===== src/rtl/cricket_pkg.sv =====
// Shared types and constants for the T20 scoring datapath.
// Holds the delivery event codes, the innings state encoding and the extras ceiling.
package cricket_pkg;

    typedef enum logic [1:0] {
        EV_LEGAL  = 2'd0,
        EV_WIDE   = 2'd1,
        EV_NOBALL = 2'd2,
        EV_WICKET = 2'd3
    } ev_code_e;

    typedef enum logic [2:0] {
        S_IDLE  = 3'd0,
        S_INN1  = 3'd1,
        S_BREAK = 3'd2,
        S_INN2  = 3'd3,
        S_DONE  = 3'd4
    } state_e;

    localparam logic [7:0] EXTRAS_MAX = 8'd255;

endpackage


===== src/rtl/innings_counter.sv =====
// Per-innings counters: legal balls, completed overs, balls in the current over,
// wickets and saturating extras. clr restarts the counters for a new innings.
module innings_counter
    import cricket_pkg::*;
#(
    parameter int OVERS          = 20,
    parameter int BALLS_PER_OVER = 6,
    parameter int BALL_W         = $clog2(OVERS * BALLS_PER_OVER + 1),
    parameter int OVER_W         = $clog2(OVERS + 1)
) (
    input  logic              clk,
    input  logic              rst,
    input  logic              clr,
    input  logic              inc_ball,
    input  logic              inc_wkt,
    input  logic              inc_extra,
    output logic [BALL_W-1:0] ball,
    output logic [OVER_W-1:0] over_count,
    output logic [3:0]        ball_in_over,
    output logic [3:0]        wickets,
    output logic [7:0]        extras
);

    localparam logic [3:0] BIO_LAST = 4'(BALLS_PER_OVER - 1);

    logic [BALL_W-1:0] ball_q, ball_d;
    logic [OVER_W-1:0] over_q, over_d;
    logic [3:0]        bio_q, bio_d;
    logic [3:0]        wkt_q, wkt_d;
    logic [7:0]        extras_q, extras_d;

    always_comb begin
        ball_d   = ball_q;
        over_d   = over_q;
        bio_d    = bio_q;
        wkt_d    = wkt_q;
        extras_d = extras_q;
        if (clr) begin
            ball_d   = '0;
            over_d   = '0;
            bio_d    = '0;
            wkt_d    = '0;
            extras_d = '0;
        end else begin
            if (inc_ball) begin
                ball_d = ball_q + BALL_W'(1);
                // Completing the over rolls balls-in-over back to zero.
                if (bio_q == BIO_LAST) begin
                    bio_d  = '0;
                    over_d = over_q + OVER_W'(1);
                end else begin
                    bio_d = bio_q + 4'd1;
                end
            end
            if (inc_wkt) begin
                wkt_d = wkt_q + 4'd1;
            end
            if (inc_extra && (extras_q != EXTRAS_MAX)) begin
                extras_d = extras_q + 8'd1;
            end
        end
    end

    always_ff @(posedge clk) begin
        if (rst) begin
            ball_q   <= '0;
            over_q   <= '0;
            bio_q    <= '0;
            wkt_q    <= '0;
            extras_q <= '0;
        end else begin
            ball_q   <= ball_d;
            over_q   <= over_d;
            bio_q    <= bio_d;
            wkt_q    <= wkt_d;
            extras_q <= extras_d;
        end
    end

    assign ball         = ball_q;
    assign over_count   = over_q;
    assign ball_in_over = bio_q;
    assign wickets      = wkt_q;
    assign extras       = extras_q;

endmodule


===== src/rtl/innings_tracker.sv =====
// Two-innings T20 delivery tracker: match FSM, per-team ball registers and innings termination.
// Optional free-hit handling is enabled by defining FREE_HIT_EN.
module innings_tracker
    import cricket_pkg::*;
#(
    parameter int OVERS          = 20,
    parameter int BALLS_PER_OVER = 6,
    parameter int MAX_WICKETS    = 10,
    parameter int BALL_W         = $clog2(OVERS * BALLS_PER_OVER + 1),
    parameter int OVER_W         = $clog2(OVERS + 1)
) (
    input  logic              clk,
    input  logic              rst,
    input  logic              start,
    input  logic              ev_valid,
    input  logic [1:0]        ev_code,
    output logic              team,
    output logic [BALL_W-1:0] ball_count,
    output logic [BALL_W-1:0] team_1_ball,
    output logic [BALL_W-1:0] team_2_ball,
    output logic [OVER_W-1:0] over_count,
    output logic [3:0]        ball_in_over,
    output logic [3:0]        wickets,
    output logic [7:0]        extras,
    output logic              innings_done,
    output logic              game_over,
    output logic              free_hit
);

    localparam logic [BALL_W-1:0] BALL_LAST = BALL_W'(OVERS * BALLS_PER_OVER - 1);
    localparam logic [3:0]        WKT_LAST  = 4'(MAX_WICKETS - 1);

    state_e            state_q, state_d;
    logic              innings_done_q, innings_done_d;
    logic [BALL_W-1:0] t1_ball_q, t1_ball_d;
    logic [BALL_W-1:0] t2_ball_q, t2_ball_d;
    logic [BALL_W-1:0] inn_ball;
    ev_code_e          code;
    logic              act, fh_now, clr;
    logic              inc_ball, inc_wkt, inc_extra, limit;

    assign code = ev_code_e'(ev_code);
    assign act  = ev_valid && ((state_q == S_INN1) || (state_q == S_INN2));

`ifdef FREE_HIT_EN
    logic free_hit_q, free_hit_d;

    always_comb begin
        free_hit_d = free_hit_q;
        if (clr) begin
            free_hit_d = 1'b0;
        end else if (act) begin
            case (code)
                EV_NOBALL: free_hit_d = 1'b1;
                EV_LEGAL:  free_hit_d = 1'b0;
                EV_WICKET: free_hit_d = 1'b0;
                default:   free_hit_d = free_hit_q;
            endcase
        end
    end

    always_ff @(posedge clk) begin
        if (rst) free_hit_q <= 1'b0;
        else     free_hit_q <= free_hit_d;
    end

    assign fh_now   = free_hit_q;
    assign free_hit = free_hit_q;
`else
    assign fh_now   = 1'b0;
    assign free_hit = 1'b0;
`endif

    // A wicket on a free hit still counts as a legal ball, just without the dismissal.
    assign inc_ball  = act && ((code == EV_LEGAL) || (code == EV_WICKET));
    assign inc_wkt   = act && (code == EV_WICKET) && !fh_now;
    assign inc_extra = act && ((code == EV_WIDE) || (code == EV_NOBALL));
    assign limit     = (inc_ball && (inn_ball == BALL_LAST)) ||
                       (inc_wkt && (wickets == WKT_LAST));

    always_comb begin
        state_d        = state_q;
        innings_done_d = 1'b0;
        clr            = 1'b0;
        case (state_q)
            S_IDLE:  if (start) state_d = S_INN1;
            S_INN1: begin
                if (limit) begin
                    state_d        = S_BREAK;
                    innings_done_d = 1'b1;
                end
            end
            S_BREAK: begin
                if (start) begin
                    state_d = S_INN2;
                    clr     = 1'b1;
                end
            end
            S_INN2: begin
                if (limit) begin
                    state_d        = S_DONE;
                    innings_done_d = 1'b1;
                end
            end
            S_DONE:  state_d = S_DONE;
            default: state_d = S_IDLE;
        endcase
    end

    always_comb begin
        t1_ball_d = t1_ball_q;
        t2_ball_d = t2_ball_q;
        if (inc_ball && (state_q == S_INN1)) t1_ball_d = t1_ball_q + BALL_W'(1);
        if (inc_ball && (state_q == S_INN2)) t2_ball_d = t2_ball_q + BALL_W'(1);
    end

    always_ff @(posedge clk) begin
        if (rst) begin
            state_q        <= S_IDLE;
            innings_done_q <= 1'b0;
            t1_ball_q      <= '0;
            t2_ball_q      <= '0;
        end else begin
            state_q        <= state_d;
            innings_done_q <= innings_done_d;
            t1_ball_q      <= t1_ball_d;
            t2_ball_q      <= t2_ball_d;
        end
    end

    innings_counter #(
        .OVERS          (OVERS),
        .BALLS_PER_OVER (BALLS_PER_OVER),
        .BALL_W         (BALL_W),
        .OVER_W         (OVER_W)
    ) u_counter (
        .clk          (clk),
        .rst          (rst),
        .clr          (clr),
        .inc_ball     (inc_ball),
        .inc_wkt      (inc_wkt),
        .inc_extra    (inc_extra),
        .ball         (inn_ball),
        .over_count   (over_count),
        .ball_in_over (ball_in_over),
        .wickets      (wickets),
        .extras       (extras)
    );

    assign team         = (state_q == S_BREAK) || (state_q == S_INN2) || (state_q == S_DONE);
    assign team_1_ball  = t1_ball_q;
    assign team_2_ball  = t2_ball_q;
    assign ball_count   = team ? t2_ball_q : t1_ball_q;
    assign innings_done = innings_done_q;
    assign game_over    = (state_q == S_DONE);

endmodule


===== config.mk =====
export PLATFORM = ihp-sg13g2
export DESIGN_NAME = innings_tracker
export DESIGN_NICKNAME = d
export VERILOG_FILES = /design/src/rtl/cricket_pkg.sv /design/src/rtl/innings_counter.sv /design/src/rtl/innings_tracker.sv
export SDC_FILE = /design/constraint.sdc
export NUM_CORES = 1
export LEC_CHECK = 0
export ABC_AREA = 1
export BUFFER_PORTS_ARGS = -buffer_cell sg13g2_buf_2
export CORE_MARGIN = 22
export CORE_UTILIZATION = 40
export DETAILED_ROUTE_END_ITERATION = 16
export GPL_ROUTABILITY_DRIVEN = 0
export HOLD_SLACK_MARGIN = 0.02
export PLACE_DENSITY = 0.67
export SYNTH_ARGS = -nofsm -noshare
export SYNTH_HDL_FRONTEND = slang
export SYNTH_HIERARCHICAL = 1
export SYNTH_SLANG_ARGS = --single-unit

===== constraint.sdc =====
create_clock -name clk -period 4.5 [get_ports clk]
set_clock_uncertainty 0.15 [all_clocks]
set_input_delay 0.675 -clock clk [delete_from_list [all_inputs] [get_ports clk]]
set_output_delay 0.675 -clock clk [all_outputs]
set_load 0.03 [all_outputs]

==> results.json, run 1 <==
{
  "netlist_top_cells_count": "sg13g2_nand2_1, sg13g2_dfrbpq_1, sg13g2_nor2_1",
  "synth_cells": 296,
  "track_usage_pct": 5.38,
  "core_area_mm2": 0.0106,
  "final.min_clock_period_ns": 2.19,
  "number_of_primary_i_o_pins": 52,
  "synthDominantCellAreaShare_pct": 52.2,
  "run_status": "finished, final reports clean",
  "p_total_mw": 0.768,
  "power_frac_clock_pct": 21.5,
  "ff2ff_setup_slack_ns": 2.70,
  "final_min_period_over_clock_period_pct": 48.6,
  "cts_post_setup_buffers_inserted": 0,
  "synth.avg_cell_area_um2": 14.6,
  "final_max_slew_viol_count": 0,
  "firstDrtPassIters": 4,
  "drt_iter0_drc": 80,
  "crit_type": "reg2out",
  "holdWs_ns": 0.161,
  "place.port_buffers": 50,
  "cts_tree": "done",
  "post-route-drc-count": 0,
  "die_h_um": 148,
  "combinationalPowerShare_pct": 5.7,
  "cts_buffer_depth": 2,
  "critPathLaunchType": "flip-flop",
  "origin_of_the_worst_setup_path": "state_q[2]$_SDFFE_PP0P_",
  "routedLengthmetal2_um": 4750,
  "final_hold_viol_count": 0,
  "wl_metal3_um": 3100,
  "pre_cts_slack_ns": 2.26,
  "worst_voltage_drop_across_the_vdd_grid_mv": 1.17,
  "seq_power_share_pct": 72.8,
  "global_route_wire_length_before_repair_um": 13000,
  "clk_transition_reported_paths_ns": 0.04,
  "grt.overflow.total": 0,
  "swShare_pct": 16.1,
  "nNetsFinal": 406,
  "total_length_of_routed_wires_um": 7980,
  "synth_most_common_cell": "sg13g2_nand2_1",
  "antenna_cells": 0,
  "power_density_mw_per_mm2": 147,
  "r2r_cells": 9,
  "largest_area_contributor_in_the_synthesized_netlist": "sg13g2_dfrbpq_1",
  "synth_area_mm2": 0.00432,
  "cts_resized": 0,
  "area_growth_syn_to_layout_pct": 21.0,
  "cts-htree-levels": 3,
  "via_count": 2057,
  "drv_fanout": 0,
  "first_global_vias": 2113,
  "cts_hold_buf": 0,
  "initial_utilization_pct": 40.8,
  "detail-route-antenna-nets": 0,
  "metal4_wirelength_um": 141,
  "numClockSinks": 46,
  "reg2reg_end": "u_counter/wickets[2]$_SDFFE_PP0P_",
  "synth_top_area_cells": "sg13g2_dfrbpq_1, sg13g2_nand2_1, sg13g2_nor2_1",
  "well_tap_count": 0,
  "crit-reg2reg-launch": "state_q[1]$_SDFFE_PP0P_",
  "dieWidth_um": 148,
  "min_path_type": "reg2reg",
  "worst-path-max-fanout": 8,
  "drive_gt1_share_pct": 18.0,
  "critPathRequiredTime_ns": 3.67,
  "detailed_placement_hpwl_um": 6380,
  "maximum_number_of_pins_on_one_net_before_global_route_repair": 9,
  "ys.warnings.count": 4,
  "routed_via_density": 5.14,
  "final-setup-viol-count": 0,
  "worst_slack_ns": 2.31,
  "p_leak_nw": 348,
  "crit_path_end_kind": "output port",
  "synth_seq_area_share_pct": 52.2,
  "top_achievable_clock_speed_ghz": 0.458,
  "worst_skew_pair.late_latency_ns": 0.24,
  "yosysUniqueCellTypes": 25,
  "internal_power_mw": 0.644,
  "die_area_mm2": 0.0219,
  "clock-root-buffer": "sg13g2_buf_4",
  "cap_violations": 0,
  "floorplan.rows": 27,
  "switching_power_mw": 0.124,
  "slew_headroom_pct": 83.8,
  "synth-main-ff-cell": "sg13g2_dfrbpq_1",
  "wl_per_cell_um": 20.0,
  "yosys_register_bits": 46,
  "worst-endpoint-arrival_ns": 1.36,
  "initial_antenna_violation_count": 0,
  "unrepaired_setup_endpoints_after_global_routing": "false",
  "worstMarginPinSlew_ns": 0.406,
  "cp-endpoint": "ball_count[3]",
  "fin_tns_setup_ns": 0,
  "tritoncts.num_buffers": 9
}
-- area by class of cell --
type / instances / area (um2)
multi-input cells: 202 / 1780
clock inverters: 2 / 10.9
repair buffers: 54 / 483
clock buffers: 9 / 131
tie cells: 47 / 341
flip-flops and latches: 46 / 2250
fillers: 648 / 5360
inverters: 40 / 225
-- per-layer routing --
metal	track usage [%]	share of wire (%)
Metal5	0	0
Metal4	0	1.8
Metal3	7.42	39
Metal2	15.1	59
-- worst max-delay path, cell delays in order, from the launching register on --
cell	delay, ns
sg13g2_dfrbpq_1	0.22
sg13g2_inv_4	0.04
sg13g2_nor3_1	0.19
sg13g2_nand2b_1	0.21
sg13g2_buf_1	0.18
sg13g2_nand2_1	0.08
sg13g2_o21ai_1	0.05
sg13g2_buf_2	0.14
-- worst min-delay path by stage --
stage,from,endpoint,slack [ns],cells past startpoint
global placement,u_counter/wickets[3]$_SDFFE_PP0P_,u_counter/wickets[3]$_SDFFE_PP0P_,0.15,1
floorplan,u_counter/ball[4]$_SDFFE_PP0P_,u_counter/ball[4]$_SDFFE_PP0P_,0.14,2
finish,u_counter/wickets[3]$_SDFFE_PP0P_,u_counter/wickets[3]$_SDFFE_PP0P_,0.16,1
CTS,team_2_ball[4]$_SDFFE_PP0P_,team_2_ball[4]$_SDFFE_PP0P_,0.16,2
detailed placement,team_2_ball[4]$_SDFFE_PP0P_,team_2_ball[4]$_SDFFE_PP0P_,0.15,2
global route,u_counter/wickets[3]$_SDFFE_PP0P_,u_counter/wickets[3]$_SDFFE_PP0P_,0.19,1
-- layout by cell type (no fill, tap or decap), types with 2 or more instances in the layout --
| cell type | instances |
|---|---|
| sg13g2_xnor2_1 | 7 |
| sg13g2_buf_4 | 9 |
| sg13g2_nor2_1 | 40 |
| sg13g2_nand4_1 | 4 |
| sg13g2_o21ai_1 | 8 |
| sg13g2_buf_1 | 4 |
| sg13g2_nand2_2 | 5 |
| sg13g2_nand3_1 | 15 |
| sg13g2_tiehi | 46 |
| sg13g2_a21oi_1 | 23 |
| sg13g2_nand2_1 | 49 |
| sg13g2_nor2b_1 | 12 |
| sg13g2_dfrbpq_1 | 46 |
| sg13g2_nor2_2 | 3 |
| sg13g2_nand2b_1 | 2 |
| sg13g2_buf_2 | 50 |
| sg13g2_nor3_1 | 25 |
| sg13g2_inv_1 | 40 |
| sg13g2_xor2_1 | 3 |
| sg13g2_nor3_2 | 3 |
-- power by group through the flow --
| stage | Sequential (mW) | Combinational, mW | Clock, mW |
|---|---|---|---|
| after floorplan | 0.567 | 0.0299 | 0 |
| after global placement | 0.566 | 0.0433 | 0 |
| after detailed placement | 0.566 | 0.0437 | 0 |
| after CTS | 0.559 | 0.0438 | 0.172 |
| after global routing | 0.558 | 0.0500 | 0.189 |
| final | 0.559 | 0.0437 | 0.165 |
-- sequential cells by signal (all words and copies together), names as in the netlist --
register,count
u_counter/extras,8
state_q,3
u_counter/ball,7
u_counter/ball_in_over,4
innings_done,1
team_1_ball,7
team_2_ball,7
u_counter/wickets,4
u_counter/over_count,5
-- stage by stage --
step / util, % / instance area, um2 / instances
2_1_floorplan: - / 4640 / 340
3_3_place_gp: 48.0 / 5080 / 389
3_5_place_dp: 48.0 / 5080 / 389
4_1_cts: 49.4 / 5230 / 400
5_1_grt: 49.4 / 5230 / 400
6_report: 49.4 / 5230 / 400
-- cell families after synthesis --
kind of cell | synth area share (%)
AO/OA/AOI/OAI | 6.76
XOR/XNOR | 3.36
buffers and inverters | 6.09
flip-flops | 52.2
multiplexers | 0.420
other | 0.504
AND/OR/NAND/NOR | 30.7
Note: power is estimated with default switching activity, not from simulation.
==> run 2: changes to the inputs <==
--- a/config.mk
+++ b/config.mk
@@ -12,7 +12,7 @@
 export DETAILED_ROUTE_END_ITERATION = 16
 export GPL_ROUTABILITY_DRIVEN = 0
 export HOLD_SLACK_MARGIN = 0.02
-export PLACE_DENSITY = 0.67
+export PLACE_DENSITY = 0.69
 export SYNTH_ARGS = -nofsm -noshare
 export SYNTH_HDL_FRONTEND = slang
 export SYNTH_HIERARCHICAL = 1
==> constraint.sdc (replaced) <==
create_clock -name clk -period 1.82 [get_ports clk]
set_clock_uncertainty 0.15 [all_clocks]
set_input_delay 0.273 -clock clk [delete_from_list [all_inputs] [get_ports clk]]
set_output_delay 0.273 -clock clk [all_outputs]
set_load 0.03 [all_outputs]
==> run 2 against run 1 <==
  * Die area stayed put
  * Worst setup slack worse by 2.2 ns
  * Critical path depth is 1 higher
  * Clock-buffer cell count stayed put
  * Total power is 150% higher
  * Critical endpoint is now ball_count[2]
  * Global-route usage is 0.29 points lower
  * Utilization is 0.60 points higher
  * Non-clock buffer count is 7 higher
  * Register-to-register slack worse by 2.5 ns
  * First-iteration DRC count is 11% lower
==> results.json, run 2 (same netlist as run 1, synthesis figures left out) <==
{
  "core_area_mm2": 0.0106,
  "swShare_pct": 16.4,
  "critPathLaunchType": "flip-flop",
  "final.min_clock_period_ns": 1.67,
  "post-route-drc-count": 0,
  "cp_top_family": "buffers and inverters",
  "cell_mode_on_critical_path": "sg13g2_inv_1",
  "tritoncts.num_buffers": 9,
  "timing.critical_path.slowest_stage_cell": "sg13g2_dfrbpq_1",
  "place.port_buffers": 50,
  "final_max_slew_viol_count": 0,
  "internal_power_mw": 1.60,
  "top_usage_layer": "Metal2",
  "numClockSinks": 46,
  "grt.overflow.total": 0,
  "worst_voltage_drop_across_the_vdd_grid_mv": 7.42,
  "initial_utilization_pct": 40.8,
  "combinationalPowerShare_pct": 6.0,
  "die_area_mm2": 0.0219,
  "wl_per_cell_um": 19.5,
  "p_total_mw": 1.91,
  "top_achievable_clock_speed_ghz": 0.598,
  "cells_along_the_critical_path": "inv_1 -> nor2_1 -> inv_1 -> nand2b_2 -> buf_1 -> nand2_1 -> o21ai_1 -> buf_2",
  "crit_buf_inv": 4,
  "sequential_cell_area_mm2": 0.00225,
  "global_route_wire_length_before_repair_um": 12400,
  "cts-htree-levels": 3,
  "first_global_vias": 2053,
  "largest_reg_flops": 8,
  "maximum_number_of_pins_on_one_net_before_global_route_repair": 9,
  "worst_skew_pair.late_latency_ns": 0.24,
  "p_leak_nw": 345,
  "drv_fanout": 0,
  "switching_power_mw": 0.313,
  "well_tap_count": 0,
  "clock-root-buffer": "sg13g2_buf_4",
  "floorplan.rows": 27,
  "worst-endpoint-arrival_ns": 1.25,
  "globalRoutemetal2Util_pct": 14.3,
  "cpPeakStageDelay_ns": 0.22,
  "crit_path_end_kind": "output port",
  "via_count": 2041,
  "track_usage_pct": 5.09,
  "area_growth_syn_to_layout_pct": 22.4,
  "detailed_placement_hpwl_um": 6360,
  "global_route.usage.metal4_pct": 0,
  "drive_gt1_share_pct": 18.2,
  "drt_iter0_drc": 71,
  "antenna_cells": 0,
  "firstDrtPassIters": 4,
  "slew_headroom_pct": 86.3,
  "final_min_period_over_clock_period_pct": 91.8,
  "run_status": "finished, final reports clean",
  "min_path_type": "in2reg",
  "routed_via_density": 5.01,
  "fin_tns_setup_ns": 0,
  "cts_tree": "done",
  "detail-route-antenna-nets": 0,
  "worst_slack_ns": 0.149,
  "final_cell_mix": "sg13g2_buf_2, sg13g2_nand2_1, sg13g2_dfrbpq_1, sg13g2_tiehi",
  "crit_type": "reg2out",
  "pre_cts_slack_ns": 0.113,
  "total_length_of_routed_wires_um": 7940,
  "number_of_primary_i_o_pins": 52,
  "clk_transition_reported_paths_ns": 0.05,
  "nNetsFinal": 413,
  "layout_commonest_cell": "sg13g2_buf_2",
  "power_frac_clock_pct": 21.6,
  "cap_violations": 0,
  "dieWidth_um": 148,
  "globalRoutemetal3Util_pct": 7.03,
  "final.fill_count": 643,
  "initial_antenna_violation_count": 0,
  "cts_buffer_depth": 2,
  "final_hold_viol_count": 0,
  "die_h_um": 148,
  "final-setup-viol-count": 0,
  "unrepaired_setup_endpoints_after_global_routing": "false",
  "critPathRequiredTime_ns": 1.40,
  "power_density_mw_per_mm2": 361,
  "multi_input_area_mm2": 0.00179,
  "worst-path-max-fanout": 8,
  "seq_power_share_pct": 72.4,
  "worstMarginPinSlew_ns": 0.344
}
[run 2: layer usage]
layer   share of wire, %  vias to the layer above  wire [um]
Metal5                 0                        -          0
Metal1                 -                     1155          -
Metal3                38                       32       3040
Metal2                61                      854       4810
Metal4               1.1                        0         90
[run 2: power groups by stage]
stage          clock (mW)  combinational (mW)  sequential, mW
5_1_grt             0.462               0.128            1.38
2_1_floorplan           0              0.0740            1.40
3_5_place_dp            0               0.111            1.40
6_report            0.412               0.114            1.38
3_3_place_gp            0               0.108            1.40
4_1_cts             0.429               0.111            1.38
[run 2: path summary, 6_finish.rpt]
kind,from,to,slack [ns],cells past startpoint
setup / recovery,state_q[1]$_SDFFE_PP0P_,ball_count[2],0.15,8
setup reg to reg,state_q[2]$_SDFFE_PP0P_,u_counter/ball[6]$_SDFFE_PP0P_,0.23,13
hold / removal,rst,state_q[0]$_SDFFE_PP0P_,0.07,2
hold reg to reg,u_counter/wickets[3]$_SDFFE_PP0P_,u_counter/wickets[3]$_SDFFE_PP0P_,0.16,1
[run 2: through the flow]
step / util [%] / area (um2) / cells / hold WS, ns
global placement: 48.4 / 5120 / 394 / 0.141
detailed placement: 48.4 / 5120 / 394 / 0.147
floorplan: - / 4640 / 340 / 0.143
global route: 50.0 / 5290 / 407 / 0.0617
CTS: 49.7 / 5260 / 405 / 0.0720
finish: 50.0 / 5290 / 407 / 0.0708
[run 2: area by class of cell]
cell class,instances,area share [%]
clock buffer,9,2.47
clock inverter,2,0.206
inverter,40,4.25
multi-input combinational,202,33.9
sequential,46,42.6
tie,47,6.45
timing repair buffer,61,10.1
[run 2: repair_timing]
item / CTS / global route
resized for setup: 0 / 2
hold buffers: 0 / 0
endpoints found under the setup margin: 0 / 4
hold endpoints to repair: 0 / 0
setup buffers: 0 / 2
==> run 3: changes to the inputs <==
==> constraint.sdc (replaced) <==
create_clock -name clk -period 1.82 [get_ports clk]
set_clock_uncertainty 0.15 [all_clocks]
set_input_delay 0.364 -clock clk [delete_from_list [all_inputs] [get_ports clk]]
set_output_delay 0.364 -clock clk [all_outputs]
set_load 0.03 [all_outputs]
==> run 3 against run 2 <==
  * Critical path depth is the same
  * Worst setup slack worse by 0.025 ns
  * Sequential power about the same
  * Die area stayed put
  * Sequential share of layout area is 0.073 points lower
  * Utilization increased by 0.086 points
  * Total power rose by 0.25%
  * Global-route usage barely moved
  * Worst hold slack improved by 0.085 ns
  * Critical endpoint is now ball_count[1]
==> results.json, run 3 (same netlist as run 1, synthesis figures left out) <==
{
  "p_total_mw": 1.91,
  "routed_via_density": 5.01,
  "well_tap_count": 0,
  "wl_per_cell_um": 19.1,
  "power_density_mw_per_mm2": 361,
  "initial_utilization_pct": 40.8,
  "layout_commonest_cell": "sg13g2_buf_2",
  "pre_cts_slack_ns": 0.0736,
  "nNetsFinal": 414,
  "worstMarginPinSlew_ns": 0.390,
  "top_achievable_clock_speed_ghz": 0.589,
  "floorplan.rows": 27,
  "worst-endpoint-arrival_ns": 1.18,
  "worst_slack_ns": 0.123,
  "critPathRequiredTime_ns": 1.31,
  "clk_transition_reported_paths_ns": 0.05,
  "area_growth_syn_to_layout_pct": 22.6,
  "antenna_cells": 0,
  "metal4_wirelength_um": 112,
  "place.port_buffers": 50,
  "cts_hold_buf": 0,
  "unrepaired_setup_endpoints_after_global_routing": "false",
  "via_count": 2045,
  "timing.critical_path.slowest_stage_cell": "sg13g2_dfrbpq_1",
  "maximum_number_of_pins_on_one_net_before_global_route_repair": 9,
  "firstDrtPassIters": 4,
  "worst-path-max-fanout": 8,
  "cts-htree-levels": 3,
  "post-route-drc-count": 0,
  "final_hold_viol_count": 0,
  "min_path_type": "reg2reg",
  "crit_path_end_kind": "output port",
  "cts_tree": "done",
  "die_area_mm2": 0.0219,
  "number_of_primary_i_o_pins": 52,
  "drive_gt1_share_pct": 18.4,
  "worst_voltage_drop_across_the_vdd_grid_mv": 1.96,
  "drv_fanout": 0,
  "critPathLaunchType": "flip-flop",
  "crit_type": "reg2out",
  "routedLengthmetal2_um": 4520,
  "core_area_mm2": 0.0106,
  "global_route_wire_length_before_repair_um": 12600,
  "slew_headroom_pct": 84.4,
  "final_cell_mix": "sg13g2_buf_2, sg13g2_nand2_1, sg13g2_dfrbpq_1, sg13g2_tiehi",
  "total_length_of_routed_wires_um": 7780,
  "first_global_vias": 2070,
  "clock-root-buffer": "sg13g2_buf_4",
  "largest_reg_flops": 8,
  "cts_buffer_depth": 2,
  "detail-route-antenna-nets": 0,
  "cap_violations": 0,
  "run_status": "finished, final reports clean",
  "die_h_um": 148,
  "wl_metal3_um": 3150,
  "dieWidth_um": 148,
  "worst_skew_pair.late_latency_ns": 0.23,
  "grt.overflow.total": 0,
  "numClockSinks": 46,
  "final.min_clock_period_ns": 1.70,
  "post_layout_nonfiller_instances": 408,
  "track_usage_pct": 5.12,
  "tritoncts.num_buffers": 9,
  "final-setup-viol-count": 0,
  "final_min_period_over_clock_period_pct": 93.2,
  "final.fill_count": 647,
  "final_max_slew_viol_count": 0,
  "numPlacedInstances": 395,
  "cp_top_family": "buffers and inverters",
  "fin_tns_setup_ns": 0,
  "cpPeakStageDelay_ns": 0.21,
  "p_leak_nw": 346,
  "detailed_placement_hpwl_um": 6240,
  "crit_buf_inv": 4,
  "initial_antenna_violation_count": 0,
  "cells_along_the_critical_path": "inv_1 -> nor2_1 -> inv_1 -> nand2b_2 -> buf_2 -> nor2_1 -> a21oi_1 -> buf_2",
  "drt_iter0_drc": 80
}
## run 3: changes by cell type in the layout (fill, tap and decap cells not counted)
cell,previous run,this run
sg13g2_buf_2,50,51
## run 3: path summary, 6_finish.rpt
path / from / endpoint / slack, ns / cells after the start
worst min register to register: u_counter/wickets[3]$_SDFFE_PP0P_ / u_counter/wickets[3]$_SDFFE_PP0P_ / 0.16 / 1
worst max register to register: state_q[2]$_SDFFE_PP0P_ / u_counter/ball[6]$_SDFFE_PP0P_ / 0.28 / 13
worst min-delay path: u_counter/wickets[3]$_SDFFE_PP0P_ / u_counter/wickets[3]$_SDFFE_PP0P_ / 0.16 / 1
worst max-delay path: state_q[1]$_SDFFE_PP0P_ / ball_count[1] / 0.12 / 8
## run 3: what timing repair did
action | CTS | global route
endpoints found under the setup margin | 0 | 4
gates resized for setup | 0 | 2
setup buffers | 0 | 2
## run 3: through the flow
step	utilization [%]	hold WS [ns]	cell area (um2)
after floorplan	-	0.143	4640
after global placement	48.5	0.142	5130
after detailed placement	48.5	0.146	5130
after CTS	49.8	0.155	5270
after global routing	50.1	0.155	5300
final	50.1	0.156	5300
## run 3: power by group
| group | total [mW] | switching (mW) | internal [mW] |
|---|---|---|---|
| sequential | 1.38 | 0.00603 | 1.38 |
| clock | 0.417 | 0.231 | 0.185 |
| combinational | 0.115 | 0.0797 | 0.0348 |
| total | 1.91 | 0.317 | 1.60 |
## run 3: cell type report
type | instances | area [um2] | area share (%)
multi-input cells | 202 | 1790 | 33.9
repair buffers | 62 | 543 | 10.2
inverters | 40 | 225 | 4.25
clock inverters | 2 | 10.9 | 0.205
flip-flops and latches | 46 | 2250 | 42.5
clock buffers | 9 | 131 | 2.47
tie cells | 47 | 341 | 6.44
## run 3: layer usage
| layer | vias to the layer above | part of all wire, % | global-route usage (%) |
|---|---|---|---|
| Metal1 | 1155 | - | - |
| Metal2 | 863 | 58 | 14.0 |
| Metal3 | 27 | 40 | 7.27 |
| Metal4 | 0 | 1.4 | 0 |
| Metal5 | - | 0 | 0 |
